File: config.mk
export PLATFORM = asap7
export DESIGN_NAME = and_vec_seq
export DESIGN_NICKNAME = d
export VERILOG_FILES = /design/src/rtl/and_vec_pkg.sv /design/src/rtl/and_vec_gap_timer.sv /design/src/rtl/and_vec_seq.sv
export SDC_FILE = /design/constraint.sdc
export NUM_CORES = 1
export LEC_CHECK = 0
export BUFFER_PORTS_ARGS = -buffer_cell BUFx3_ASAP7_75t_R
export CORE_AREA = 1.5 1.5 5.6 5.8
export CORNER = BC
export CTS_CLUSTER_DIAMETER = 5
export DETAILED_ROUTE_END_ITERATION = 16
export DIE_AREA = 0 0 7.1 7.3
export GPL_TIMING_DRIVEN = 0
export PLACE_DENSITY_LB_ADDON = 0.05
export SETUP_SLACK_MARGIN = 40.0
export SKIP_CTS_REPAIR_TIMING = 1
export SYNTH_ARGS = -nofsm -noshare
export SYNTH_HDL_FRONTEND = slang
export SYNTH_HIERARCHICAL = 1
export SYNTH_MINIMUM_KEEP_SIZE = 0
export SYNTH_SLANG_ARGS = --single-unit
File: constraint.sdc
# times in ps, capacitances in fF
create_clock -name clk -period 150 [get_ports clk]
set_input_delay 22.5 -clock clk [delete_from_list [all_inputs] [get_ports clk]]
set_output_delay 22.5 -clock clk [all_outputs]
set_load 2 [all_outputs]
File: src/rtl/and_vec_pkg.sv
// Shared types and helpers for the AND-datapath vector sequencer.
package and_vec_pkg;

  typedef enum logic [1:0] {IDLE, RUN, GAP, DONE} and_vec_state_t;

  localparam int unsigned ERR_W = 16;

  // Number of {a,b} vectors in one full sweep.
  function automatic int unsigned vec_total(input int unsigned width);
    return 32'd1 << (2 * width);
  endfunction

endpackage

File: src/rtl/and_vec_gap_timer.sv
// Idle-gap down-counter: loaded on each transfer, counts down while in GAP,
// and flags expiry on the last idle cycle. Only built when GAP > 0.
module and_vec_gap_timer #(
  parameter int unsigned GAP = 1
) (
  input  logic clk,
  input  logic rst_n,
  input  logic load_i,
  input  logic en_i,
  output logic expired_o
);

  localparam int unsigned CW = $clog2(GAP + 1);
  // Loading GAP-1 makes the count reach zero on the GAP-th idle cycle.
  localparam logic [CW-1:0] LOAD_VAL = CW'(GAP - 1);

  logic [CW-1:0] cnt_q, cnt_d;

  always_comb begin
    cnt_d = cnt_q;
    if (load_i)
      cnt_d = LOAD_VAL;
    else if (en_i && (cnt_q != '0))
      cnt_d = cnt_q - CW'(1);
  end

  always_ff @(posedge clk or negedge rst_n) begin
    if (!rst_n) cnt_q <= '0;
    else        cnt_q <= cnt_d;
  end

  assign expired_o = (cnt_q == '0);

endmodule

File: src/rtl/and_vec_seq.sv
// Exhaustive {a,b} vector sequencer over a valid/ready handshake.
// Optional result checker enabled by defining AND_VEC_CHECK_EN.
module and_vec_seq
  import and_vec_pkg::*;
#(
  parameter int unsigned WIDTH = 1,
  parameter int unsigned GAP   = 0
) (
  input  logic               clk,
  input  logic               rst_n,
  input  logic               start_i,
  input  logic               abort_i,
  input  logic               ready_i,
  output logic               valid_o,
  output logic [WIDTH-1:0]   a_o,
  output logic [WIDTH-1:0]   b_o,
  output logic               busy_o,
  output logic               done_o,
  output logic [2*WIDTH:0]   vec_cnt_o
`ifdef AND_VEC_CHECK_EN
  ,
  input  logic [WIDTH-1:0]   res_i,
  output logic [ERR_W-1:0]   err_cnt_o
`endif
);

  localparam int unsigned IW = 2 * WIDTH;
  localparam int unsigned CW = IW + 1;

  and_vec_state_t state_q, state_d;
  logic [IW-1:0]  idx_q, idx_d;
  logic [CW-1:0]  vec_cnt_q, vec_cnt_d;
  logic           done_q, done_d;
  logic           start_ok, xfer, last_vec, in_gap, gap_expired;

  // Abort outranks both a pending transfer and a new start.
  assign start_ok = start_i && !abort_i && ((state_q == IDLE) || (state_q == DONE));
  assign xfer     = (state_q == RUN) && ready_i && !abort_i;
  assign last_vec = (idx_q == '1);
  assign in_gap   = (state_q == and_vec_pkg::GAP);

  // NOTE: non-blocking in always_ff so every flop samples pre-edge values.
  always_ff @(posedge clk or negedge rst_n) begin
    if (!rst_n) state_q <= IDLE;
    else        state_q <= state_d;
  end

  // NOTE: defaults first so no path leaves a variable unassigned (no latch).
  always_comb begin
    state_d = state_q;
    if (abort_i) begin
      state_d = IDLE;
    end else begin
      unique case (state_q)
        IDLE, DONE: if (start_i) state_d = RUN;
        RUN: begin
          if (xfer) begin
            if (last_vec)     state_d = DONE;
            else if (GAP > 0) state_d = and_vec_pkg::GAP;
            else              state_d = RUN;
          end
        end
        and_vec_pkg::GAP: if (gap_expired) state_d = RUN;
        default:          state_d = IDLE;
      endcase
    end
  end

  always_comb begin
    valid_o = (state_q == RUN);
    busy_o  = (state_q == RUN) || in_gap;
  end

  always_comb begin
    idx_d     = idx_q;
    vec_cnt_d = vec_cnt_q;
    done_d    = done_q;
    if (abort_i) begin
      done_d = 1'b0;
    end else if (start_ok) begin
      idx_d     = '0;
      vec_cnt_d = '0;
      done_d    = 1'b0;
    end else if (xfer) begin
      vec_cnt_d = vec_cnt_q + CW'(1);
      if (last_vec) done_d = 1'b1;
      else          idx_d  = idx_q + IW'(1);
    end
  end

  always_ff @(posedge clk or negedge rst_n) begin
    if (!rst_n) begin
      idx_q     <= '0;
      vec_cnt_q <= '0;
      done_q    <= 1'b0;
    end else begin
      idx_q     <= idx_d;
      vec_cnt_q <= vec_cnt_d;
      done_q    <= done_d;
    end
  end

  assign {a_o, b_o} = idx_q;
  assign done_o     = done_q;
  assign vec_cnt_o  = vec_cnt_q;

  generate
    if (GAP > 0) begin : g_gap
      and_vec_gap_timer #(.GAP(GAP)) u_gap_timer (
        .clk       (clk),
        .rst_n     (rst_n),
        .load_i    (xfer),
        .en_i      (in_gap),
        .expired_o (gap_expired)
      );
    end else begin : g_no_gap
      assign gap_expired = 1'b1;
    end
  endgenerate

`ifdef AND_VEC_CHECK_EN
  logic [ERR_W-1:0] err_cnt_q, err_cnt_d;

  // The AND stage is combinational, so its result is valid in the transfer cycle.
  always_comb begin
    err_cnt_d = err_cnt_q;
    if (start_ok)
      err_cnt_d = '0;
    else if (xfer && (res_i != (a_o & b_o)) && (err_cnt_q != '1))
      err_cnt_d = err_cnt_q + ERR_W'(1);
  end

  always_ff @(posedge clk or negedge rst_n) begin
    if (!rst_n) err_cnt_q <= '0;
    else        err_cnt_q <= err_cnt_d;
  end

  assign err_cnt_o = err_cnt_q;
`endif

endmodule
==> reports/metrics.csv, run 1 <==
metric,value,unit
arrival,125,ps
fmax,6.78,GHz
grt_max_degree,9,
io_pins,13,
critPathSlowestCell,DFFASRHQNx1,
crit_type,reg -> out,
cts_tree,done,
fin_nets,86,
drv_cap,0,
synth.top_cells.by_area,"DFFASRHQNx1 (46%), OA21x2 (6.2%), INVx1 (6.0%)",
hold_path.class,in -> reg,
die_x,7.10,um
critPathBufInv,1,
cts_made_buffers,3,
finalWorstSetupSlack,2.43,ps
core_area,16.4,um2
final_cells,109,
route.detailed.drc,0,
die_area,51.8,um2
place_inst,96,
setup_viol,0,
wl_per_cell,1.27,um
startpoint,state_q[1]$_DFFE_PN0P_,
syn-cell-area,6.56,um2
power.leakage,5.43,nW
maxSlewViolCount,0,
fin_crit_sh,0.984,
portBuffers,12,
overflow,0,
ys_warn_count,32,
path_clk_slew,12,ps
cts-root-buf,BUFx2,
end_kind,primary output,
drt-total-wl,138,um
required,128,ps
min-delay-start,abort_i,
cp-start-kind,register,
syn_to_final_growth,53.6,%
crit_chain,XOR2x1 -> BUFx3,
layout_commonest_cell,BUFx3,
crit-reg2reg-launch,state_q[0]$_DFFE_PN0P_,
fp.dieH,7.30,um
fillers,96,
vias,525,
grt_pass1_vias,469,
rows,15,
fin_worst_skew,1.42,ps
start_util,0.400,
globalplace.congestion,0.481,
grt.total_usage,0.0332,
slew_headroom,0.885,
synth_top_area_share,0.462,
hold_ws,5.16,ps
slowest_delay,53,ps
insertion_delay,28,ps
final_area,10.1,um2
drive_above_1_share,0.532,
syn-instance-count,47,
outcome,completed,
min_period,148,ps
final_cell_mix,"BUFx3 (20), DFFASRHQNx1 (8), TIEHIx1 (8)",
place_ws,9.97,ps
dp_hpwl,99.5,um
finalSetupTns,0,ps
grt_pass1_wl,206,um
p_per_area,19600,nW/um2
firstDrtPassIters,2,
final-hold-violation-count,0,
yosys_register_bits,8,
syn_area_per_cell,0.140,um2
n_antenna_cell,0,
ant_nets,0,
ys_seq_area_frac,0.462,
via_per_inst,4.82,
synth_top_cell_by_area,DFFASRHQNx1,
ys_types,19,
path_delay_family,flip-flops,
clock_path_buffers,2,
rsz0062_at_grt,yes,
drtIter0Drc,3,
tightest_slew,36.9,ps
cts_sinks,8,
dpl-instance-area,8.79,um2
htree_num_levels,1,
critPathMaxFanout,4,
ir_worst_vdd,4.75,mV
routing by layer:
metal  vias to the layer above  GRT usage  wire, um
M7                           -          0         0
M6                           0          0         0
M5                           0     0.0212         7
M4                          14     0.0195        10
M3                          22     0.0649        70
M2                         276     0.0580        49
M1                         213          -         -
power by group:
| part | internal, mW | leakage (nW) | total, mW | switching, mW |
|---|---|---|---|---|
| sequential | 0.0619 | 0.840 | 0.0684 | 0.00649 |
| clock | 0.0268 | 0.130 | 0.0547 | 0.0279 |
| combinational | 0.0410 | 4.46 | 0.0745 | 0.0335 |
| total | 0.130 | 5.43 | 0.198 | 0.0678 |
layout make-up:
cell class                 instances  area (um2)  area share
sequential                         8        3.03       0.301
tie                                8       0.350      0.0347
inverter                           9       0.437      0.0434
timing repair buffer              22        1.90       0.188
clock buffer                       3       0.219      0.0217
tap                               30       0.875      0.0868
multi-input combinational         29        3.27       0.324
registers in the layout, indices dropped and copies added, names as in the netlist:
name	count
done_o	1
idx_q	2
state_q	2
vec_cnt_o	3
metrics by stage:
step	utilization	power, mW
6_report	0.614	0.198
5_1_grt	0.614	0.206
4_1_cts	0.549	0.182
3_5_place_dp	0.536	0.126
3_3_place_gp	0.536	0.126
2_1_floorplan	-	0.106
synthesized netlist by cell type, drive strengths merged:
master	instances
INV	9
DFFASRHQN	8
AND3	5
NOR2	4
OA21	4
OR3	4
AND4	2
AO21	2
AND2	1
AO31	1
AO32	1
NAND2	1
OA31	1
OR2	1
OR4	1
TIEHI	1
XOR2	1
logic make-up (layout without fill, tap and decap cells):
kind of cell,Yosys count,in the layout,share of synthesized area
AOI/OAI and AO/OA,9,9,0.176
xor gates and xnor gates,1,1,0.0267
DFF,8,8,0.462
and+or+nand+nor,19,19,0.269
other,1,8,0.00667
buffers and inverters,9,34,0.0600
final timing paths:
check | to | slack [ps] | depth (start not counted)
max | busy_o | 2 | 2
min | state_q[0]$_DFFE_PN0P_ | 5 | 2
max reg2reg | state_q[1]$_DFFE_PN0P_ | 6 | 4
min reg2reg | done_o$_DFFE_PN0P_ | 50 | 2
max in group asynchronous | vec_cnt_o[0]$_DFFE_PN0P_ | 125 | 3
min in group asynchronous | idx_q[1]$_DFFE_PN0P_ | 13 | 3
Power figures use the tool's default switching activity.
==> run 2, diff against run 1 <==
--- a/config.mk
+++ b/config.mk
@@ -13,7 +13,7 @@
 export DIE_AREA = 0 0 7.1 7.3
 export GPL_TIMING_DRIVEN = 0
 export PLACE_DENSITY_LB_ADDON = 0.05
-export SETUP_SLACK_MARGIN = 40.0
+export SETUP_SLACK_MARGIN = 20.0
 export SKIP_CTS_REPAIR_TIMING = 1
 export SYNTH_ARGS = -nofsm -noshare
 export SYNTH_HDL_FRONTEND = slang
==> run 2 against run 1 <==
Effect of this change:
- clock skew fell by 0.062 ps
- design area fell by 2.0%
- count of clock-buffer cells in the layout did not move
- via count rose by 2.9%
- utilization fell by 1.2 points
- power fell by 2.5%
- final cell count fell by 1.8%
- largest cell class unchanged
==> reports/metrics.csv, run 2 (synthesized netlist as in run 1, its figures left out) <==
metric,value,unit,change
layout_commonest_cell,BUFx3,,unchanged
outcome,completed,,unchanged
gr-usage-m4,0.0195,,unchanged
wl_per_cell,1.33,um,was 1.27 um
critPathMaxFanout,4,,unchanged
globalplace.congestion,0.481,,unchanged
firstDrtPassIters,2,,unchanged
hold_end,state_q[0]$_DFFE_PN0P_,,unchanged
tightest_slew,38.2,ps,was 36.9 ps
fmax,6.70,GHz,was 6.78 GHz
grt_pass1_vias,469,,unchanged
path_clk_slew,12,ps,about the same
via_per_inst,5.05,,was 4.82
place_inst,96,,unchanged
largest_reg_flops,3,,unchanged
fin_worst_skew,1.36,ps,was 1.42 ps
grt_max_degree,9,,unchanged
rows,15,,unchanged
required,128,ps,about the same
maxSlewViolCount,0,,unchanged
reg2reg_depth,4,,unchanged
regToRegEndpoint,vec_cnt_o[1]$_DFFE_PN0P_,,was state_q[1]$_DFFE_PN0P_
vias,540,,was 525
crit-reg2reg-launch,state_q[0]$_DFFE_PN0P_,,unchanged
p_per_area,19500,nW/um2,was 19600 nW/um2
core_area,16.4,um2,unchanged
top_usage_layer,M3,,unchanged
cts-root-buf,BUFx2,,unchanged
rrSetupSlack,6,ps,about the same
grtUsagem3,0.0649,,unchanged
rsz0062_at_grt,yes,,unchanged
power.leakage,5.25,nW,was 5.43 nW
die_x,7.10,um,unchanged
cp-start-kind,register,,unchanged
final_cells,107,,was 109
cts_tree,done,,unchanged
p_total,0.193,mW,was 0.198 mW
hold_path.class,in -> reg,,unchanged
drt-total-wl,142,um,was 138 um
min-delay-start,abort_i,,unchanged
end_kind,primary output,,unchanged
htree_num_levels,1,,unchanged
cts_sinks,8,,unchanged
drtIter0Drc,12,,was 3
fin_crit_sh,0.995,,was 0.984
ant_nets,0,,unchanged
dp_hpwl,99.5,um,unchanged
route.detailed.drc,0,,unchanged
final_cell_mix,"BUFx3 (18), INVx1 (8), DFFASRHQNx1 (8), TIEHIx1 (8), BUFx2 (5)",,"was BUFx3 (20), DFFASRHQNx1 (8), TIEHIx1 (8)"
crit_type,reg -> out,,unchanged
min_period,149,ps,was 148 ps
cts_made_buffers,3,,unchanged
start_util,0.400,,unchanged
startpoint,state_q[1]$_DFFE_PN0P_,,unchanged
setup_viol,0,,unchanged
finalSetupTns,0,ps,unchanged
drv_cap,0,,unchanged
portBuffers,12,,unchanged
syn_to_final_growth,50.4,%,was 53.6%
m2_usage,0.0580,,unchanged
clock_path_buffers,2,,unchanged
grt.total_usage,0.0332,,unchanged
hold_depth,2,,unchanged
insertion_delay,28,ps,about the same
io_pins,13,,unchanged
fin_nets,84,,was 86
drive_above_1_share,0.494,,was 0.532
ir_worst_vdd,4.41,mV,was 4.75 mV
grt_pass1_wl,206,um,unchanged
fp.dieH,7.30,um,unchanged
n_antenna_cell,0,,unchanged
final-hold-violation-count,0,,unchanged
overflow,0,,unchanged
arrival,127,ps,was 125 ps
die_area,51.8,um2,unchanged
slew_headroom,0.881,,was 0.885
[run 2: cell types whose count changed in the layout (fill, tap and decap cells not counted), sizes merged]
cell,change
BUF,-2
[run 2: worst max path at each step]
stage,to,slack [ps],depth (start not counted)
finish,busy_o,0.7,2
global route,busy_o,-3,2
CTS,busy_o,-5,2
detailed placement,state_q[1]$_DFFE_PN0P_,10,3
global placement,state_q[1]$_DFFE_PN0P_,10,3
floorplan,idx_q[0]$_DFFE_PN0P_,17,3
[run 2: worst max-delay path, cell delays in order (launching register included)]
cell and delay (ps):
DFFASRHQNx1 53, XOR2x1 27, BUFx3 18
[run 2: power by group]
part	switching, mW	internal, mW
Combinational	0.0329	0.0373
Sequential	0.00581	0.0619
Clock	0.0279	0.0268
Total	0.0666	0.126
[run 2: layer usage]
metal	routed length [um]	part of all wire
M7	0	0
M5	8	0.056
M6	0	0
M4	14	0.099
M3	73	0.51
M2	46	0.32
[run 2: layout make-up]
type,count,area [um2]
fill,94,6.53
tie,8,0.350
tap,30,0.875
sequential,8,3.03
multi-input combinational,29,3.27
clock buffer,3,0.219
inverter,9,0.408
timing repair buffer,20,1.72
[run 2: through the flow]
step                       util  worst slack, ps  area [um2]  hold WS [ps]
after floorplan               -             16.8        6.87          5.60
after global placement    0.536             10.0        8.79          24.8
after detailed placement  0.536             9.97        8.79          24.7
after CTS                 0.549            -4.83        9.01         -12.5
after global routing      0.602            -3.29        9.87          4.36
final                     0.602            0.738        9.87          5.48
==> run 3, diff against run 2 <==
==> constraint.sdc (replaced) <==
# times in ps, capacitances in fF
create_clock -name clk -period 190 [get_ports clk]
set_input_delay 28.5 -clock clk [delete_from_list [all_inputs] [get_ports clk]]
set_output_delay 28.5 -clock clk [all_outputs]
set_load 2 [all_outputs]
==> run 3 against run 2 <==
Effect of this change:
- combinational power fell by 37%
- hold slack improved by 0.78 ps
- routed wire length fell by 13%
- count of clock-buffer cells in the layout did not move
- utilization fell by 4.8 points
- setup slack improved by 31 ps
- clock power fell by 23%
- final cell count fell by 6.5%
- critical path type unchanged
==> reports/metrics.csv, run 3 (synthesized netlist as in run 1, its figures left out) <==
metric,value,unit,change
route.detailed.drc,0,,unchanged
drive_above_1_share,0.400,,was 0.494
crit_chain,XOR2x1 -> BUFx3,,unchanged
dp_hpwl,98.9,um,was 99.5 um
start_util,0.400,,unchanged
cts_tree,done,,unchanged
end_kind,primary output,,unchanged
ant_nets,0,,unchanged
drtIter0Drc,5,,was 12
core_area,16.4,um2,unchanged
overflow,0,,unchanged
cp-start-kind,register,,unchanged
critPathSlowestCell,DFFASRHQNx1,,unchanged
finalWorstSetupSlack,32.0,ps,was 0.738 ps
htree_num_levels,1,,unchanged
fin_worst_skew,1.20,ps,was 1.36 ps
final_cell_mix,"BUFx3 (12), INVx1 (9), DFFASRHQNx1 (8), TIEHIx1 (8)",,"was BUFx3 (18), INVx1 (8), DFFASRHQNx1 (8), TIEHIx1 (8), BUFx2 (5)"
die_x,7.10,um,unchanged
ir_worst_vdd,2.99,mV,was 4.41 mV
critPathMaxFanout,5,,was 4
tightest_slew,42.8,ps,was 38.2 ps
n_antenna_cell,0,,unchanged
layout_commonest_cell,BUFx3,,unchanged
syn_to_final_growth,38.4,%,was 50.4%
via_per_inst,4.84,,was 5.05
clock_path_buffers,2,,unchanged
cts_sinks,8,,unchanged
rsz0062_at_grt,no,,was yes
fin_nets,77,,was 84
outcome,completed,,unchanged
cts-root-buf,BUFx2,,unchanged
fmax,6.33,GHz,
final-hold-violation-count,0,,unchanged
drv_cap,0,,unchanged
p_per_area,15500,nW/um2,was 19500 nW/um2
fin_crit_sh,0.832,,
grt.total_usage,0.0326,,was 0.0332
grt_pass1_wl,202,um,was 206 um
maxSlewViolCount,0,,unchanged
required,162,ps,was 128 ps
p_total,0.141,mW,was 0.193 mW
portBuffers,12,,unchanged
finalSetupTns,0,ps,unchanged
io_pins,13,,unchanged
rows,15,,unchanged
vias,484,,was 540
grt_pass1_vias,459,,was 469
arrival,130,ps,was 127 ps
power.leakage,4.34,nW,was 5.25 nW
place_ws,48.8,ps,was 9.97 ps
drt-total-wl,123,um,was 142 um
insertion_delay,27,ps,was 28 ps
slowest_delay,57,ps,was 53 ps
crit_type,reg -> out,,unchanged
path_clk_slew,11,ps,was 12 ps
fp.dieH,7.30,um,unchanged
hold_path.class,in -> async,,was in -> reg
setup_viol,0,,unchanged
wl_per_cell,1.23,um,was 1.33 um
die_area,51.8,um2,unchanged
grt_max_degree,9,,unchanged
globalplace.congestion,0.524,,was 0.481
slew_headroom,0.866,,was 0.881
fillers,106,,was 94
cts_made_buffers,3,,unchanged
firstDrtPassIters,2,,unchanged
min_period,158,ps,
largest_reg_flops,3,,unchanged
[run 3: path summary, 6_finish.rpt]
path,start,to,slack (ps),cells after the start
max in group asynchronous,rst_n,vec_cnt_o[0]$_DFFE_PN0P_,172,2
setup reg to reg,state_q[0]$_DFFE_PN0P_,state_q[1]$_DFFE_PN0P_,47,3
hold / removal,rst_n,vec_cnt_o[1]$_DFFE_PN0P_,6,2
setup / recovery,state_q[0]$_DFFE_PN0P_,busy_o,32,2
hold reg to reg,done_o$_DFFE_PN0P_,done_o$_DFFE_PN0P_,50,2
min in group clk,abort_i,state_q[0]$_DFFE_PN0P_,10,2
[run 3: area by class of cell]
type,count,area (um2),share of cell area
Clock buffer,3,0.219,0.0241
Inverter,9,0.394,0.0433
Tap cell,30,0.875,0.0963
Sequential cell,8,3.03,0.334
Tie cell,8,0.350,0.0385
Multi-Input combinational cell,29,3.09,0.340
Timing Repair Buffer,13,1.12,0.124
[run 3: power breakdown]
group          leakage (nW)  switching, mW  internal (mW)
Clock                 0.130         0.0209         0.0211
Sequential            0.840        0.00588         0.0489
Combinational          3.37         0.0216         0.0226
Total                  4.34         0.0484         0.0927
[run 3: worst max-delay path, delay by kind of cell (launching register included)]
kind	cells	cell delay, ps
xor+xnor	1	26
flops	1	57
buf+inv	1	18
[run 3: through the flow]
stage / area, um2 / cells / util / hold slack [ps]
floorplan: 6.87 / 54 / - / 11.6
global placement: 8.79 / 96 / 0.536 / 31.0
detailed placement: 8.79 / 96 / 0.536 / 30.7
CTS: 9.01 / 99 / 0.549 / -6.05
global route: 9.08 / 100 / 0.554 / 5.41
finish: 9.08 / 100 / 0.554 / 6.26
[run 3: per-layer routing]
metal | part of all wire | GRT usage | wire length, um | vias up
M1 | - | - | - | 195
M2 | 0.35 | 0.0624 | 43 | 246
M3 | 0.50 | 0.0605 | 61 | 29
M4 | 0.073 | 0.0138 | 9 | 14
M5 | 0.073 | 0.0246 | 9 | 0
M6 | 0 | 0 | 0 | 0
M7 | 0 | 0 | 0 | -
